## config.mk

```make
export PLATFORM = asap7
export DESIGN_NAME = fetch_seq_ctrl
export DESIGN_NICKNAME = d
export VERILOG_FILES = /design/src/rtl/fetch_seq_ctrl.sv
export SDC_FILE = /design/constraint.sdc
export NUM_CORES = 1
export LEC_CHECK = 0
export BUFFER_PORTS_ARGS = -buffer_cell BUFx2_ASAP7_75t_R
export CORE_ASPECT_RATIO = 0.6
export CORE_MARGIN = 1
export CORE_UTILIZATION = 53
export CORNER = BC
export CTS_BUF_LIST = BUFx4_ASAP7_75t_R
export DETAILED_ROUTE_END_ITERATION = 10
export PLACE_DENSITY = 0.83
export REMOVE_ABC_BUFFERS = 1
export SYNTH_ARGS = -nofsm -noshare
export SYNTH_HDL_FRONTEND = slang
export SYNTH_SLANG_ARGS = --single-unit
```

## constraint.sdc

```tcl
# times in ps, capacitances in fF
create_clock -name clk -period 290 [get_ports clk]
set_input_delay 29 -clock clk [delete_from_list [all_inputs] [get_ports clk]]
set_output_delay 29 -clock clk [all_outputs]
set_load 1 [all_outputs]
```

## src/rtl/fetch_seq_ctrl.sv

```systemverilog
// rtl/fetch_seq_ctrl.sv - instruction fetch sequencer with redirect arbitration; FETCH_ADEF_EN adds misaligned-PC adef reporting
module fetch_seq_ctrl #(
  parameter logic [31:0] RESET_PC = 32'h1C000000,
  parameter logic [31:0] PC_STEP  = 32'd4,
`ifdef FETCH_ADEF_EN
  localparam int BUS_W = 65
`else
  localparam int BUS_W = 64
`endif
) (
  input  logic             clk,
  input  logic             reset,
  input  logic             excp_flush,
  input  logic [31:0]      eentry,
  input  logic             ertn_flush,
  input  logic [31:0]      era,
  input  logic             br_taken,
  input  logic [31:0]      br_target,
  output logic             inst_req,
  output logic [31:0]      inst_addr,
  input  logic             inst_addr_ok,
  input  logic             inst_data_ok,
  input  logic [31:0]      inst_rdata,
  output logic             out_valid,
  input  logic             out_ready,
  output logic [BUS_W-1:0] out_bus
);

  typedef enum logic [1:0] {S_REQ, S_WAIT, S_HOLD} state_t;

  state_t           r_state, w_state_nxt;
  logic [31:0]      r_pc, w_pc_nxt;
  logic             r_cancel, w_cancel_nxt;
  logic [BUS_W-1:0] r_bus, w_bus_nxt;
  logic             r_run;
  logic             w_redir;
  logic [31:0]      w_tgt;
  logic             w_adef;
  logic             w_hold_adef;
  logic             w_req;

  assign w_redir = excp_flush | ertn_flush | br_taken;
  assign w_tgt   = excp_flush ? eentry : (ertn_flush ? era : br_target);

`ifdef FETCH_ADEF_EN
  assign w_adef      = (r_pc[1:0] != 2'b00);
  assign w_hold_adef = r_bus[BUS_W-1];
`else
  assign w_adef      = 1'b0;
  assign w_hold_adef = 1'b0;
`endif

  // r_run delays the first request by one cycle after reset release
  assign w_req     = r_run & (r_state == S_REQ) & ~w_adef;
  assign inst_req  = w_req;
  assign inst_addr = r_pc;
  assign out_valid = (r_state == S_HOLD);
  assign out_bus   = r_bus;

  always_comb begin
    w_state_nxt  = r_state;
    w_pc_nxt     = r_pc;
    w_cancel_nxt = r_cancel;
    w_bus_nxt    = r_bus;
    case (r_state)
      S_REQ: begin
        if (w_req && inst_addr_ok) begin
          w_state_nxt = S_WAIT;
          if (w_redir) begin
            w_pc_nxt     = w_tgt;
            w_cancel_nxt = 1'b1;
          end
        end else if (w_redir) begin
          w_pc_nxt = w_tgt;
        end else if (w_adef && r_run) begin
          w_state_nxt = S_HOLD;
`ifdef FETCH_ADEF_EN
          w_bus_nxt   = {1'b1, r_pc, 32'h0};
`endif
        end
      end
      S_WAIT: begin
        if (inst_data_ok) begin
          if (r_cancel || w_redir) begin
            // stale or just-redirected response: drop it and refetch
            w_state_nxt  = S_REQ;
            w_cancel_nxt = 1'b0;
            if (w_redir) w_pc_nxt = w_tgt;
          end else begin
            w_state_nxt = S_HOLD;
            w_bus_nxt   = BUS_W'({r_pc, inst_rdata});
          end
        end else if (w_redir) begin
          w_pc_nxt     = w_tgt;
          w_cancel_nxt = 1'b1;
        end
      end
      S_HOLD: begin
        if (w_redir) begin
          w_state_nxt = S_REQ;
          w_pc_nxt    = w_tgt;
        end else if (out_ready) begin
          w_state_nxt = S_REQ;
          if (!w_hold_adef) w_pc_nxt = r_pc + PC_STEP;
        end
      end
      default: w_state_nxt = S_REQ;
    endcase
  end

  always_ff @(posedge clk or negedge reset) begin
    if (!reset) begin
      r_state  <= S_REQ;
      r_pc     <= RESET_PC;
      r_cancel <= 1'b0;
      r_bus    <= '0;
      r_run    <= 1'b0;
    end else begin
      r_state  <= w_state_nxt;
      r_pc     <= w_pc_nxt;
      r_cancel <= w_cancel_nxt;
      r_bus    <= w_bus_nxt;
      r_run    <= 1'b1;
    end
  end

endmodule

```

==> results of run 1 <==
-- power by group through the flow --
stage	registers, mW	clock network (mW)	logic, mW
2_1_floorplan	0.852	0	0.552
3_3_place_gp	0.862	0	0.852
3_5_place_dp	0.864	0	0.859
4_1_cts	0.849	0.280	0.874
5_1_grt	0.861	0.293	0.922
6_report	0.849	0.279	0.874
-- cell usage after synthesis, types with 2 or more instances --
| library cell | count |
|---|---|
| BUFx2_ASAP7_75t_R | 44 |
| AO21x1_ASAP7_75t_R | 85 |
| AND4x1_ASAP7_75t_R | 4 |
| BUFx3_ASAP7_75t_R | 4 |
| AOI22x1_ASAP7_75t_R | 12 |
| OAI21x1_ASAP7_75t_R | 7 |
| OA21x2_ASAP7_75t_R | 41 |
| DFFASRHQNx1_ASAP7_75t_R | 100 |
| OA211x2_ASAP7_75t_R | 30 |
| INVx1_ASAP7_75t_R | 139 |
| OR2x2_ASAP7_75t_R | 14 |
| AO22x1_ASAP7_75t_R | 3 |
| OR3x1_ASAP7_75t_R | 23 |
| OAI22x1_ASAP7_75t_R | 2 |
| AND3x1_ASAP7_75t_R | 5 |
| NOR3x1_ASAP7_75t_R | 3 |
| AO32x1_ASAP7_75t_R | 2 |
| OR5x1_ASAP7_75t_R | 12 |
| NAND2x1_ASAP7_75t_R | 66 |
| NOR2x1_ASAP7_75t_R | 12 |
| AOI21x1_ASAP7_75t_R | 19 |
| AND4x2_ASAP7_75t_R | 3 |
| OR4x1_ASAP7_75t_R | 15 |
| AND2x2_ASAP7_75t_R | 56 |
-- final cells by class --
type / count / area (um^2)
Multi-Input combinational cell: 419 / 41.3
Timing Repair Buffer: 297 / 22.1
Inverter: 139 / 6.08
Tie cell: 101 / 4.42
Clock inverter: 6 / 0.496
Tap cell: 72 / 2.10
Clock buffer: 10 / 1.02
Fill cell: 889 / 46.7
Sequential cell: 100 / 37.9
-- final timing paths --
check	endpoint	slack [ps]
setup reg to reg	inst_addr[28]$_DFFE_PN1P_	26
max in group asynchronous	r_run$_DFF_PN0_	209
hold / removal	out_bus[22]$_DFFE_PN0P_	2
setup / recovery	inst_addr[28]$_DFFE_PN1P_	26
min in group asynchronous	inst_addr[21]$_DFFE_PN0P_	3
hold reg to reg	inst_addr[30]$_DFFE_PN0P_	42
-- cells by family (layout without fill, tap and decap cells) --
family / after synthesis / count (layout) / synth area share
buffers and inverters: 188 / 452 / 0.110
AOI/OAI and AO/OA: 206 / 206 / 0.244
and+or+nand+nor: 213 / 213 / 0.220
other: 1 / 101 / 0.000491
DFF: 100 / 100 / 0.426
-- worst reg2reg max path, stage delays in order, from the launching register on --
cell and delay, ps:
DFFASRHQNx1_ASAP7_75t_R 54, OR4x1_ASAP7_75t_R 41, OR5x1_ASAP7_75t_R 73, OR2x2_ASAP7_75t_R 44, OR5x1_ASAP7_75t_R 36, AND4x2_ASAP7_75t_R 15
-- state kept, by name (all words and copies together), names as in the netlist --
| signal | cells |
|---|---|
| inst_addr | 32 |
| out_bus | 64 |
| r_cancel | 1 |
| r_run | 1 |
| r_state | 2 |
-- through the flow --
stage | utilization | setup TNS [ps] | total power, mW | hold WS (ps) | cells
floorplan | - | -3959 | 1.40 | 3.21 | 759
global placement | 0.681 | 0 | 1.71 | 37.9 | 1080
detailed placement | 0.681 | 0 | 1.72 | 38.2 | 1080
CTS | 0.708 | 0 | 2.00 | 0.0757 | 1135
global route | 0.712 | 0 | 2.08 | 0.198 | 1144
finish | 0.712 | 0 | 2.00 | 2.31 | 1144
-- per-layer routing --
layer	vias up	track usage
M1	2929	-
M2	3938	0.276
M3	656	0.210
M4	126	0.0579
M5	0	0.0361
M6	0	0
M7	-	0
==> impl_metrics.xml, run 1 <==
<?xml version="1.0" encoding="UTF-8"?>
<metrics>
  <group name="floorplanning">
    <metric name="die_width" unit="um">18.7</metric>
    <metric name="floorplan.die_area" unit="um^2">226</metric>
    <metric name="die_h" unit="um">12.0</metric>
    <metric name="core.rowCount" unit="">36</metric>
    <metric name="ios" unit="">234</metric>
    <metric name="placeableCoreArea" unit="um^2">162</metric>
    <metric name="initial_utilization" unit="">0.549</metric>
  </group>
  <group name="critical_path">
    <metric name="critical-path-top-cell-by-count" unit="">OR5x1_ASAP7_75t_R</metric>
    <metric name="endpoint_required_time_on_the_critical_path" unit="ps">336</metric>
    <metric name="cpMaxStageDelayCell" unit="">OR5x1_ASAP7_75t_R</metric>
    <metric name="critical_path.top_delay_family" unit="">simple AND/OR/NAND/NOR gates</metric>
    <metric name="worst_setup_path_end_kind" unit="">register</metric>
    <metric name="timing.critical_path.cells" unit="">OR4x1 &gt; OR5x1 &gt; OR2x2 &gt; OR5x1 &gt; AND4x2</metric>
    <metric name="cp_data_arrival_time" unit="ps">310</metric>
    <metric name="critical-path-max-stage-delay" unit="ps">72</metric>
    <metric name="regToRegStartpoint" unit="">inst_addr[5]$_DFFE_PN0P_</metric>
    <metric name="path_class" unit="">reg -&gt; reg</metric>
    <metric name="worst_setup_path_startpoint" unit="">inst_addr[5]$_DFFE_PN0P_</metric>
    <metric name="cp_max_fo" unit="">16</metric>
    <metric name="rr_worst_depth" unit="">5</metric>
    <metric name="critical_path_depth" unit="">5</metric>
    <metric name="timing.critical_path.from_type" unit="">register</metric>
    <metric name="cp.buffers_inverters" unit="">0</metric>
  </group>
  <group name="global_routing">
    <metric name="grt_residual_overflow" unit="">0</metric>
    <metric name="global_route.usage.total" unit="">0.117</metric>
    <metric name="grt_first_pass_wirelength" unit="um">3450</metric>
    <metric name="grt_max_degree" unit="">51</metric>
    <metric name="vias_in_the_first_global_route" unit="">7175</metric>
  </group>
  <group name="logic_synthesis">
    <metric name="synth_top_cells_by_area" unit="">DFFASRHQNx1_ASAP7_75t_R (43%), AO21x1_ASAP7_75t_R (8.4%), INVx1_ASAP7_75t_R (6.8%), NAND2x1_ASAP7_75t_R (6.5%), AND2x2_ASAP7_75t_R (5.5%)</metric>
    <metric name="yosys_top_cell_by_area" unit="">DFFASRHQNx1_ASAP7_75t_R</metric>
    <metric name="synthesis.area_per_instance" unit="um^2">0.126</metric>
    <metric name="area_fraction_of_the_dominant_cell_type_after_synthesis" unit="">0.426</metric>
    <metric name="dominantRegCellSynth" unit="">DFFASRHQNx1_ASAP7_75t_R</metric>
    <metric name="async_flop_share" unit="">1.00</metric>
    <metric name="synth.cell_area" unit="um^2">89.0</metric>
    <metric name="syn-instance-count" unit="">708</metric>
    <metric name="flip_flop_and_latch_count_after_synthesis" unit="">100</metric>
    <metric name="ys_seq_area_frac" unit="">0.426</metric>
    <metric name="count_of_distinct_cell_types_in_the_synthesized_netlist" unit="">31</metric>
    <metric name="synthesis.yosys.warnings" unit="">1</metric>
  </group>
  <group name="finish">
    <metric name="synthToLayoutAreaGrowth" unit="%">29.7</metric>
    <metric name="antenna_diodes" unit="">0</metric>
    <metric name="layout.cells.most_common" unit="">BUFx2_ASAP7_75t_R</metric>
    <metric name="final_cell_area" unit="um^2">115</metric>
    <metric name="final_layout_net_count" unit="">1203</metric>
    <metric name="final_layout_size_suffix_gt1_frac" unit="">0.430</metric>
    <metric name="layout_common_cells" unit="">BUFx2_ASAP7_75t_R (281), INVx1_ASAP7_75t_R (139), TIEHIx1_ASAP7_75t_R (101), DFFASRHQNx1_ASAP7_75t_R (100), AO21x1_ASAP7_75t_R (85)</metric>
  </group>
  <group name="clock_network">
    <metric name="cts_htree_levels" unit="">3</metric>
    <metric name="clock_path_buffers" unit="">2</metric>
    <metric name="post_cts_resize_count" unit="">0</metric>
    <metric name="tritoncts_num_sinks" unit="">100</metric>
    <metric name="clock_tree_from_tritoncts" unit="">built</metric>
    <metric name="buffer_count_from_post_cts_setup_fixing" unit="">0</metric>
    <metric name="cts_inserted_buffers" unit="">9</metric>
    <metric name="clock-root-buffer" unit="">BUFx4_ASAP7_75t_R</metric>
    <metric name="cts.hold.buffers_added" unit="">39</metric>
    <metric name="worst_skew_pair.late_latency" unit="ps">50</metric>
    <metric name="cts.clk_slew.worst_paths" unit="ps">21</metric>
  </group>
  <group name="min_path">
    <metric name="min_path_type" unit="">in -&gt; reg</metric>
    <metric name="holdCritStartpoint" unit="">inst_rdata[22]</metric>
    <metric name="holdPathStages" unit="">3</metric>
  </group>
  <group name="pwr">
    <metric name="p_leak" unit="nW">60.9</metric>
    <metric name="pwr_density_cell" unit="mW/mm^2">17300</metric>
    <metric name="switching_share" unit="">0.329</metric>
    <metric name="clock_power_share" unit="">0.139</metric>
    <metric name="power.share.combinational" unit="">0.436</metric>
    <metric name="max-vdd-ir-drop" unit="V">0.00968</metric>
    <metric name="netSwitchingPower" unit="mW">0.659</metric>
    <metric name="seq_power_share" unit="">0.424</metric>
    <metric name="internal_power" unit="mW">1.34</metric>
  </group>
  <group name="routing">
    <metric name="wl_m3" unit="um">939</metric>
    <metric name="top_layer_used" unit="">M5</metric>
    <metric name="first_iteration_detailed_routing_drc_count" unit="">177</metric>
    <metric name="drc" unit="">0</metric>
    <metric name="via_per_inst" unit="">6.69</metric>
    <metric name="detail_route.wirelength" unit="um">2170</metric>
    <metric name="sum_of_m4_wire_segment_lengths_after_detailed_routing" unit="um">373</metric>
    <metric name="detail_route.first_pass.iterations" unit="">4</metric>
    <metric name="wl_per_cell" unit="um">1.90</metric>
    <metric name="wirelength_m2" unit="um">750</metric>
    <metric name="route.antenna.remaining_nets" unit="">0</metric>
    <metric name="routed-via-count" unit="">7649</metric>
  </group>
  <group name="placed_design">
    <metric name="dpl_worst_slack" unit="ps">34.7</metric>
    <metric name="place.gp.congestion" unit="">0.553</metric>
    <metric name="dpl_cell_area" unit="um^2">110</metric>
    <metric name="io_buffer_count" unit="">233</metric>
    <metric name="detail_placement_hpwl" unit="um">1620</metric>
  </group>
  <group name="sta">
    <metric name="hold_viol" unit="">0</metric>
    <metric name="rsz0062_at_grt" unit="">false</metric>
    <metric name="setup_violations" unit="">0</metric>
    <metric name="min_period_over_period" unit="">0.911</metric>
    <metric name="max_clock_freq" unit="MHz">3790</metric>
    <metric name="layout_min_cycle_time" unit="ps">264</metric>
    <metric name="layout_setup_ws" unit="ps">25.9</metric>
    <metric name="worst_slew_margin_rel" unit="">0.638</metric>
    <metric name="worst_pin_slew" unit="ps">116</metric>
    <metric name="final.setup_skew" unit="ps">4.50</metric>
    <metric name="drv_slew" unit="">0</metric>
  </group>
  <group name="status">
    <metric name="run_status" unit="">complete, no violations</metric>
  </group>
  <group name="flow_run">
    <metric name="cap_viol_max_count" unit="">0</metric>
  </group>
</metrics>
Note: power is estimated with default switching activity, not from simulation.
==> run 2, diff against run 1 <==
--- a/config.mk
+++ b/config.mk
@@ -7,11 +7,13 @@
 export LEC_CHECK = 0
 export BUFFER_PORTS_ARGS = -buffer_cell BUFx2_ASAP7_75t_R
 export CORE_ASPECT_RATIO = 0.6
-export CORE_MARGIN = 1
+export CORE_MARGIN = 1.5
 export CORE_UTILIZATION = 53
 export CORNER = BC
 export CTS_BUF_LIST = BUFx4_ASAP7_75t_R
 export DETAILED_ROUTE_END_ITERATION = 10
+export GPL_TIMING_DRIVEN = 0
+export MAX_ROUTING_LAYER = M5
 export PLACE_DENSITY = 0.83
 export REMOVE_ABC_BUFFERS = 1
 export SYNTH_ARGS = -nofsm -noshare
==> run 2 against run 1 <==
  * Critical path depth increased by 1
  * Sequential power increased by 0.6%
  * Clock power grew 6%
  * Combinational power is 1% higher
  * Via count increased by 2.9%
  * Global-route usage grew 2.6 points
  * Critical endpoint is now out_bus[56]$_DFFE_PN0P_
  * Largest power group unchanged
  * Highest routed layer unchanged
==> impl_metrics.xml, run 2 (same netlist as run 1, synthesis figures left out) <==
<?xml version="1.0" encoding="UTF-8"?>
<metrics>
  <group name="critical_path">
    <metric name="path_class" unit="">in -&gt; reg</metric>
    <metric name="r2r-end" unit="">inst_addr[29]$_DFFE_PN0P_</metric>
    <metric name="worst_setup_path_end_kind" unit="">register</metric>
    <metric name="worst_setup_path_startpoint" unit="">ertn_flush</metric>
    <metric name="timing.critical_path.from_type" unit="">input pin</metric>
    <metric name="cp_max_fo" unit="">55</metric>
    <metric name="endpoint_required_time_on_the_critical_path" unit="ps">327</metric>
    <metric name="rrSetupSlack" unit="ps">11</metric>
    <metric name="timing.critical_path.to" unit="">out_bus[56]$_DFFE_PN0P_</metric>
    <metric name="regToRegStartpoint" unit="">inst_addr[2]$_DFFE_PN0P_</metric>
    <metric name="cp_data_arrival_time" unit="ps">326</metric>
    <metric name="rr_worst_depth" unit="">5</metric>
  </group>
  <group name="pwr">
    <metric name="p_total" unit="mW">2.04</metric>
    <metric name="p_leak" unit="nW">62.4</metric>
    <metric name="max-vdd-ir-drop" unit="V">0.00988</metric>
    <metric name="pwr_density_cell" unit="mW/mm^2">17400</metric>
  </group>
  <group name="sta">
    <metric name="max_clock_freq" unit="MHz">3460</metric>
    <metric name="layout_min_cycle_time" unit="ps">289</metric>
    <metric name="hold_slack" unit="ps">6.83</metric>
    <metric name="rsz0062_at_grt" unit="">false</metric>
    <metric name="timing.setup.tns" unit="ps">0</metric>
    <metric name="hold_viol" unit="">0</metric>
    <metric name="worst_pin_slew" unit="ps">178</metric>
    <metric name="final.setup_skew" unit="ps">4.28</metric>
    <metric name="setup_violations" unit="">0</metric>
    <metric name="drv_slew" unit="">0</metric>
    <metric name="min_period_over_period" unit="">0.997</metric>
    <metric name="worst_slew_margin_rel" unit="">0.443</metric>
  </group>
  <group name="routing">
    <metric name="drc" unit="">0</metric>
    <metric name="detail_route.wirelength" unit="um">2390</metric>
    <metric name="wl_per_cell" unit="um">2.08</metric>
    <metric name="detail_route.first_pass.iterations" unit="">4</metric>
    <metric name="first_iteration_detailed_routing_drc_count" unit="">172</metric>
    <metric name="routed-via-count" unit="">7872</metric>
    <metric name="via_per_inst" unit="">6.84</metric>
    <metric name="route.antenna.remaining_nets" unit="">0</metric>
  </group>
  <group name="global_routing">
    <metric name="vias_in_the_first_global_route" unit="">7214</metric>
    <metric name="grt_max_degree" unit="">56</metric>
    <metric name="grt_residual_overflow" unit="">0</metric>
    <metric name="grt_first_pass_wirelength" unit="um">3630</metric>
    <metric name="global_route.usage.total" unit="">0.142</metric>
  </group>
  <group name="finish">
    <metric name="largest_reg_flops" unit="">64</metric>
    <metric name="synthToLayoutAreaGrowth" unit="%">31.7</metric>
    <metric name="final_layout_size_suffix_gt1_frac" unit="">0.437</metric>
    <metric name="final_layout_net_count" unit="">1210</metric>
    <metric name="layout_common_cells" unit="">BUFx2_ASAP7_75t_R (299), INVx1_ASAP7_75t_R (138), TIEHIx1_ASAP7_75t_R (101), DFFASRHQNx1_ASAP7_75t_R (100), AO21x1_ASAP7_75t_R (85)</metric>
    <metric name="share_of_the_core_filled_with_cells_in_the_final_layout" unit="">0.723</metric>
    <metric name="antenna_diodes" unit="">0</metric>
    <metric name="fillerInstances" unit="">860</metric>
    <metric name="layout.cells.most_common" unit="">BUFx2_ASAP7_75t_R</metric>
  </group>
  <group name="min_path">
    <metric name="min_path_type" unit="">in -&gt; async</metric>
  </group>
  <group name="floorplanning">
    <metric name="die_width" unit="um">19.7</metric>
    <metric name="core.rowCount" unit="">36</metric>
    <metric name="placeableCoreArea" unit="um^2">162</metric>
    <metric name="initial_utilization" unit="">0.549</metric>
    <metric name="floorplan.die_area" unit="um^2">257</metric>
    <metric name="die_h" unit="um">13.0</metric>
    <metric name="ios" unit="">234</metric>
  </group>
  <group name="clock_network">
    <metric name="cts_htree_levels" unit="">3</metric>
    <metric name="clock_tree_from_tritoncts" unit="">built</metric>
    <metric name="cts.clk_slew.worst_paths" unit="ps">24</metric>
    <metric name="worst_skew_pair.late_latency" unit="ps">51</metric>
    <metric name="clock-root-buffer" unit="">BUFx4_ASAP7_75t_R</metric>
    <metric name="cts_inserted_buffers" unit="">9</metric>
    <metric name="tritoncts_num_sinks" unit="">100</metric>
    <metric name="clock_path_buffers" unit="">2</metric>
  </group>
  <group name="placed_design">
    <metric name="place.gp.congestion" unit="">0.601</metric>
    <metric name="detail_placement_hpwl" unit="um">1720</metric>
    <metric name="io_buffer_count" unit="">233</metric>
  </group>
  <group name="flow_run">
    <metric name="cap_viol_max_count" unit="">0</metric>
  </group>
  <group name="status">
    <metric name="run_status" unit="">complete, no violations</metric>
  </group>
</metrics>
==> run 2: per-layer routing <==
layer / GRT usage / wire length [um] / share of wire / vias up
M1: - / - / - / 2943
M2: 0.260 / 868 / 0.36 / 4098
M3: 0.193 / 1020 / 0.43 / 690
M4: 0.0493 / 362 / 0.15 / 141
M5: 0.0385 / 142 / 0.059 / 0
M6: - / 0 / 0 / 0
M7: - / 0 / 0 / -
==> run 2: layout make-up <==
cell class / instances / area, um^2 / share of cell area
Clock buffer: 9 / 0.919 / 0.00783
Inverter: 139 / 6.09 / 0.0520
Tap cell: 72 / 2.10 / 0.0179
Sequential cell: 100 / 37.9 / 0.323
Clock inverter: 7 / 1.14 / 0.00970
Timing Repair Buffer: 304 / 23.3 / 0.199
Multi-Input combinational cell: 419 / 41.3 / 0.353
Tie cell: 101 / 4.42 / 0.0377
==> run 2: worst min-delay path by stage <==
stage / slack, ps / start / cells past startpoint / end
2_1_floorplan: 3 / reset / 0 / inst_addr[26]$_DFFE_PN1P_
6_report: 7 / reset / 2 / out_bus[53]$_DFFE_PN0P_
4_1_cts: 0.01 / inst_rdata[27] / 3 / out_bus[27]$_DFFE_PN0P_
3_5_place_dp: 38 / out_ready / 2 / r_state[1]$_DFFE_PN0P_
5_1_grt: 6 / eentry[30] / 4 / inst_addr[30]$_DFFE_PN0P_
3_3_place_gp: 38 / out_ready / 2 / r_state[1]$_DFFE_PN0P_
==> run 2: power breakdown <==
part	switching (mW)	internal, mW
combinational	0.368	0.519
clock	0.201	0.0951
sequential	0.118	0.736
total	0.686	1.35
==> run 2: critical path, stage by stage <==
cell                 delay [ps]
BUFx2_ASAP7_75t_R            60
OR3x1_ASAP7_75t_R            46
OR5x2_ASAP7_75t_R            79
BUFx16f_ASAP7_75t_R          36
NAND2x1_ASAP7_75t_R          19
OA21x2_ASAP7_75t_R           18
==> run 2: through the flow <==
step / setup slack, ps / area [um^2] / cells
CTS: 7.69 / 117 / 1141
floorplan: -67.0 / 89.7 / 759
detailed placement: -67.7 / 110 / 1069
finish: 0.816 / 117 / 1151
global placement: -194 / 109 / 1064
global route: 2.17 / 117 / 1151
==> run 2: timing repair <==
item,in CTS,in global routing
setup buffers,0,0
setup endpoints to repair,13,2
endpoints found under the hold margin,47,10
gates resized for setup,2,1
hold buffers,56,10
==> run 3, diff against run 2 <==
--- a/config.mk
+++ b/config.mk
@@ -15,7 +15,6 @@
 export GPL_TIMING_DRIVEN = 0
 export MAX_ROUTING_LAYER = M5
 export PLACE_DENSITY = 0.83
-export REMOVE_ABC_BUFFERS = 1
 export SYNTH_ARGS = -nofsm -noshare
 export SYNTH_HDL_FRONTEND = slang
 export SYNTH_SLANG_ARGS = --single-unit
==> run 3 against run 2 <==
  * Clock skew increased by 0.73 ps
  * Critical path depth increased by 1
  * Clock power increased by 3%
==> impl_metrics.xml, run 3 (same netlist as run 1, synthesis figures left out) <==
<?xml version="1.0" encoding="UTF-8"?>
<metrics>
  <group name="status">
    <metric name="run_status" unit="">complete, no violations</metric>
  </group>
  <group name="clock_network">
    <metric name="clock_tree_from_tritoncts" unit="">built</metric>
    <metric name="post_cts_resize_count" unit="">0</metric>
    <metric name="tritoncts_num_sinks" unit="">100</metric>
    <metric name="cts_htree_levels" unit="">3</metric>
    <metric name="worst_skew_pair.late_latency" unit="ps">52</metric>
    <metric name="clock_path_buffers" unit="">2</metric>
    <metric name="cts.hold.buffers_added" unit="">53</metric>
    <metric name="buffer_count_from_post_cts_setup_fixing" unit="">0</metric>
    <metric name="cts_inserted_buffers" unit="">9</metric>
    <metric name="cts.clk_slew.worst_paths" unit="ps">25</metric>
    <metric name="clock-root-buffer" unit="">BUFx4_ASAP7_75t_R</metric>
  </group>
  <group name="global_routing">
    <metric name="vias_in_the_first_global_route" unit="">7500</metric>
    <metric name="grt_residual_overflow" unit="">0</metric>
    <metric name="global_route.usage.total" unit="">0.161</metric>
    <metric name="grt_max_degree" unit="">38</metric>
    <metric name="grt_first_pass_wirelength" unit="um">3980</metric>
  </group>
  <group name="routing">
    <metric name="wl_per_cell" unit="um">2.24</metric>
    <metric name="detail_route.first_pass.iterations" unit="">4</metric>
    <metric name="routed-via-count" unit="">8120</metric>
    <metric name="via_per_inst" unit="">6.79</metric>
    <metric name="wirelength_m2" unit="um">902</metric>
    <metric name="first_iteration_detailed_routing_drc_count" unit="">213</metric>
    <metric name="route.antenna.remaining_nets" unit="">0</metric>
    <metric name="drc" unit="">0</metric>
    <metric name="wl_m3" unit="um">1080</metric>
    <metric name="detail_route.wirelength" unit="um">2680</metric>
    <metric name="sum_of_m4_wire_segment_lengths_after_detailed_routing" unit="um">575</metric>
  </group>
  <group name="critical_path">
    <metric name="timing.critical_path.from_type" unit="">register</metric>
    <metric name="worst_setup_path_end_kind" unit="">register</metric>
    <metric name="regToRegStartpoint" unit="">inst_addr[2]$_DFFE_PN0P_</metric>
    <metric name="endpoint_required_time_on_the_critical_path" unit="ps">327</metric>
    <metric name="rr_worst_depth" unit="">7</metric>
    <metric name="cp_max_fo" unit="">10</metric>
    <metric name="r2r-end" unit="">inst_addr[18]$_DFFE_PN0P_</metric>
    <metric name="path_class" unit="">reg -&gt; reg</metric>
    <metric name="cp_data_arrival_time" unit="ps">290</metric>
    <metric name="rrSetupSlack" unit="ps">37</metric>
  </group>
  <group name="floorplanning">
    <metric name="die_h" unit="um">13.0</metric>
    <metric name="core.rowCount" unit="">36</metric>
    <metric name="placeableCoreArea" unit="um^2">162</metric>
    <metric name="floorplan.die_area" unit="um^2">257</metric>
    <metric name="initial_utilization" unit="">0.549</metric>
    <metric name="die_width" unit="um">19.7</metric>
    <metric name="ios" unit="">234</metric>
  </group>
  <group name="pwr">
    <metric name="p_leak" unit="nW">64.4</metric>
    <metric name="switching_share" unit="">0.343</metric>
    <metric name="p_total" unit="mW">2.07</metric>
    <metric name="internal_power" unit="mW">1.36</metric>
    <metric name="seq_power_share" unit="">0.410</metric>
    <metric name="clock_power_share" unit="">0.148</metric>
    <metric name="power.share.combinational" unit="">0.442</metric>
    <metric name="max-vdd-ir-drop" unit="V">0.0111</metric>
    <metric name="netSwitchingPower" unit="mW">0.710</metric>
    <metric name="pwr_density_cell" unit="mW/mm^2">17200</metric>
  </group>
  <group name="sta">
    <metric name="worst_slew_margin_rel" unit="">0.656</metric>
    <metric name="layout_min_cycle_time" unit="ps">253</metric>
    <metric name="final.setup_skew" unit="ps">5.01</metric>
    <metric name="timing.setup.tns" unit="ps">0</metric>
    <metric name="hold_viol" unit="">0</metric>
    <metric name="setup_violations" unit="">0</metric>
    <metric name="max_clock_freq" unit="MHz">3950</metric>
    <metric name="rsz0062_at_grt" unit="">false</metric>
    <metric name="min_period_over_period" unit="">0.873</metric>
    <metric name="drv_slew" unit="">0</metric>
    <metric name="worst_pin_slew" unit="ps">110</metric>
  </group>
  <group name="finish">
    <metric name="layout_common_cells" unit="">BUFx2_ASAP7_75t_R (342), INVx1_ASAP7_75t_R (139), TIEHIx1_ASAP7_75t_R (101), DFFASRHQNx1_ASAP7_75t_R (100), AO21x1_ASAP7_75t_R (85)</metric>
    <metric name="antenna_diodes" unit="">0</metric>
    <metric name="final_layout_size_suffix_gt1_frac" unit="">0.456</metric>
    <metric name="layout.cells.most_common" unit="">BUFx2_ASAP7_75t_R</metric>
    <metric name="largest_reg_flops" unit="">64</metric>
    <metric name="fillerInstances" unit="">835</metric>
    <metric name="final_layout_net_count" unit="">1255</metric>
    <metric name="synthToLayoutAreaGrowth" unit="%">35.2</metric>
  </group>
  <group name="placed_design">
    <metric name="io_buffer_count" unit="">232</metric>
    <metric name="detail_placement_hpwl" unit="um">2100</metric>
    <metric name="place.gp.congestion" unit="">0.694</metric>
  </group>
  <group name="flow_run">
    <metric name="cap_viol_max_count" unit="">0</metric>
  </group>
  <group name="min_path">
    <metric name="min_path_type" unit="">in -&gt; async</metric>
  </group>
</metrics>
[run 3: worst max-delay path by stage]
stage	startpoint	endpoint	slack [ps]
3_5_place_dp	inst_addr[2]$_DFFE_PN0P_	inst_addr[18]$_DFFE_PN0P_	45
5_1_grt	inst_addr[2]$_DFFE_PN0P_	inst_addr[23]$_DFFE_PN0P_	34
2_1_floorplan	inst_addr[2]$_DFFE_PN0P_	inst_addr[18]$_DFFE_PN0P_	61
6_report	inst_addr[2]$_DFFE_PN0P_	inst_addr[18]$_DFFE_PN0P_	37
4_1_cts	inst_addr[2]$_DFFE_PN0P_	inst_addr[23]$_DFFE_PN0P_	41
3_3_place_gp	inst_addr[2]$_DFFE_PN0P_	inst_addr[18]$_DFFE_PN0P_	47
[run 3: layout make-up]
| class | count | area [um^2] | share of cell area |
|---|---|---|---|
| clock buffer | 9 | 0.919 | 0.00763 |
| clock inverter | 7 | 1.59 | 0.0132 |
| tap | 72 | 2.10 | 0.0174 |
| buffer | 49 | 3.70 | 0.0308 |
| timing repair buffer | 300 | 22.4 | 0.186 |
| tie | 101 | 4.42 | 0.0367 |
| inverter | 139 | 6.08 | 0.0505 |
| multi-input combinational | 419 | 41.3 | 0.343 |
| sequential | 100 | 37.9 | 0.315 |
[run 3: per-stage QoR]
stage	area (um^2)	setup WS (ps)	instances	util	hold WS, ps
after floorplan	93.4	60.7	808	-	3.21
after global placement	112	47.1	1112	0.693	38.9
after detailed placement	113	45.4	1114	0.697	38.9
after CTS	119	40.6	1183	0.736	0.0404
after global routing	120	34.2	1196	0.742	3.17
final	120	36.9	1196	0.742	1.86
[run 3: worst max-delay path, stage by stage, from the launching register on]
cell and delay [ps]:
DFFASRHQNx1_ASAP7_75t_R 63, OR4x1_ASAP7_75t_R 43, OR5x1_ASAP7_75t_R 35, BUFx3_ASAP7_75t_R 19, BUFx3_ASAP7_75t_R 22, OR4x1_ASAP7_75t_R 29
OA21x2_ASAP7_75t_R 14, OAI22x1_ASAP7_75t_R 8
[run 3: power groups by stage]
stage	registers (mW)	logic [mW]	clock network (mW)
2_1_floorplan	0.849	0.572	0
5_1_grt	0.856	0.962	0.319
3_5_place_dp	0.861	0.885	0
3_3_place_gp	0.861	0.870	0
6_report	0.848	0.914	0.306
4_1_cts	0.845	0.904	0.304
[run 3: routing by layer]
metal	GRT usage	part of all wire	up-vias
M7	-	0	-
M6	-	0	0
M5	0.0290	0.046	0
M4	0.0874	0.21	118
M3	0.210	0.40	888
M2	0.286	0.34	4081
M1	-	-	3033
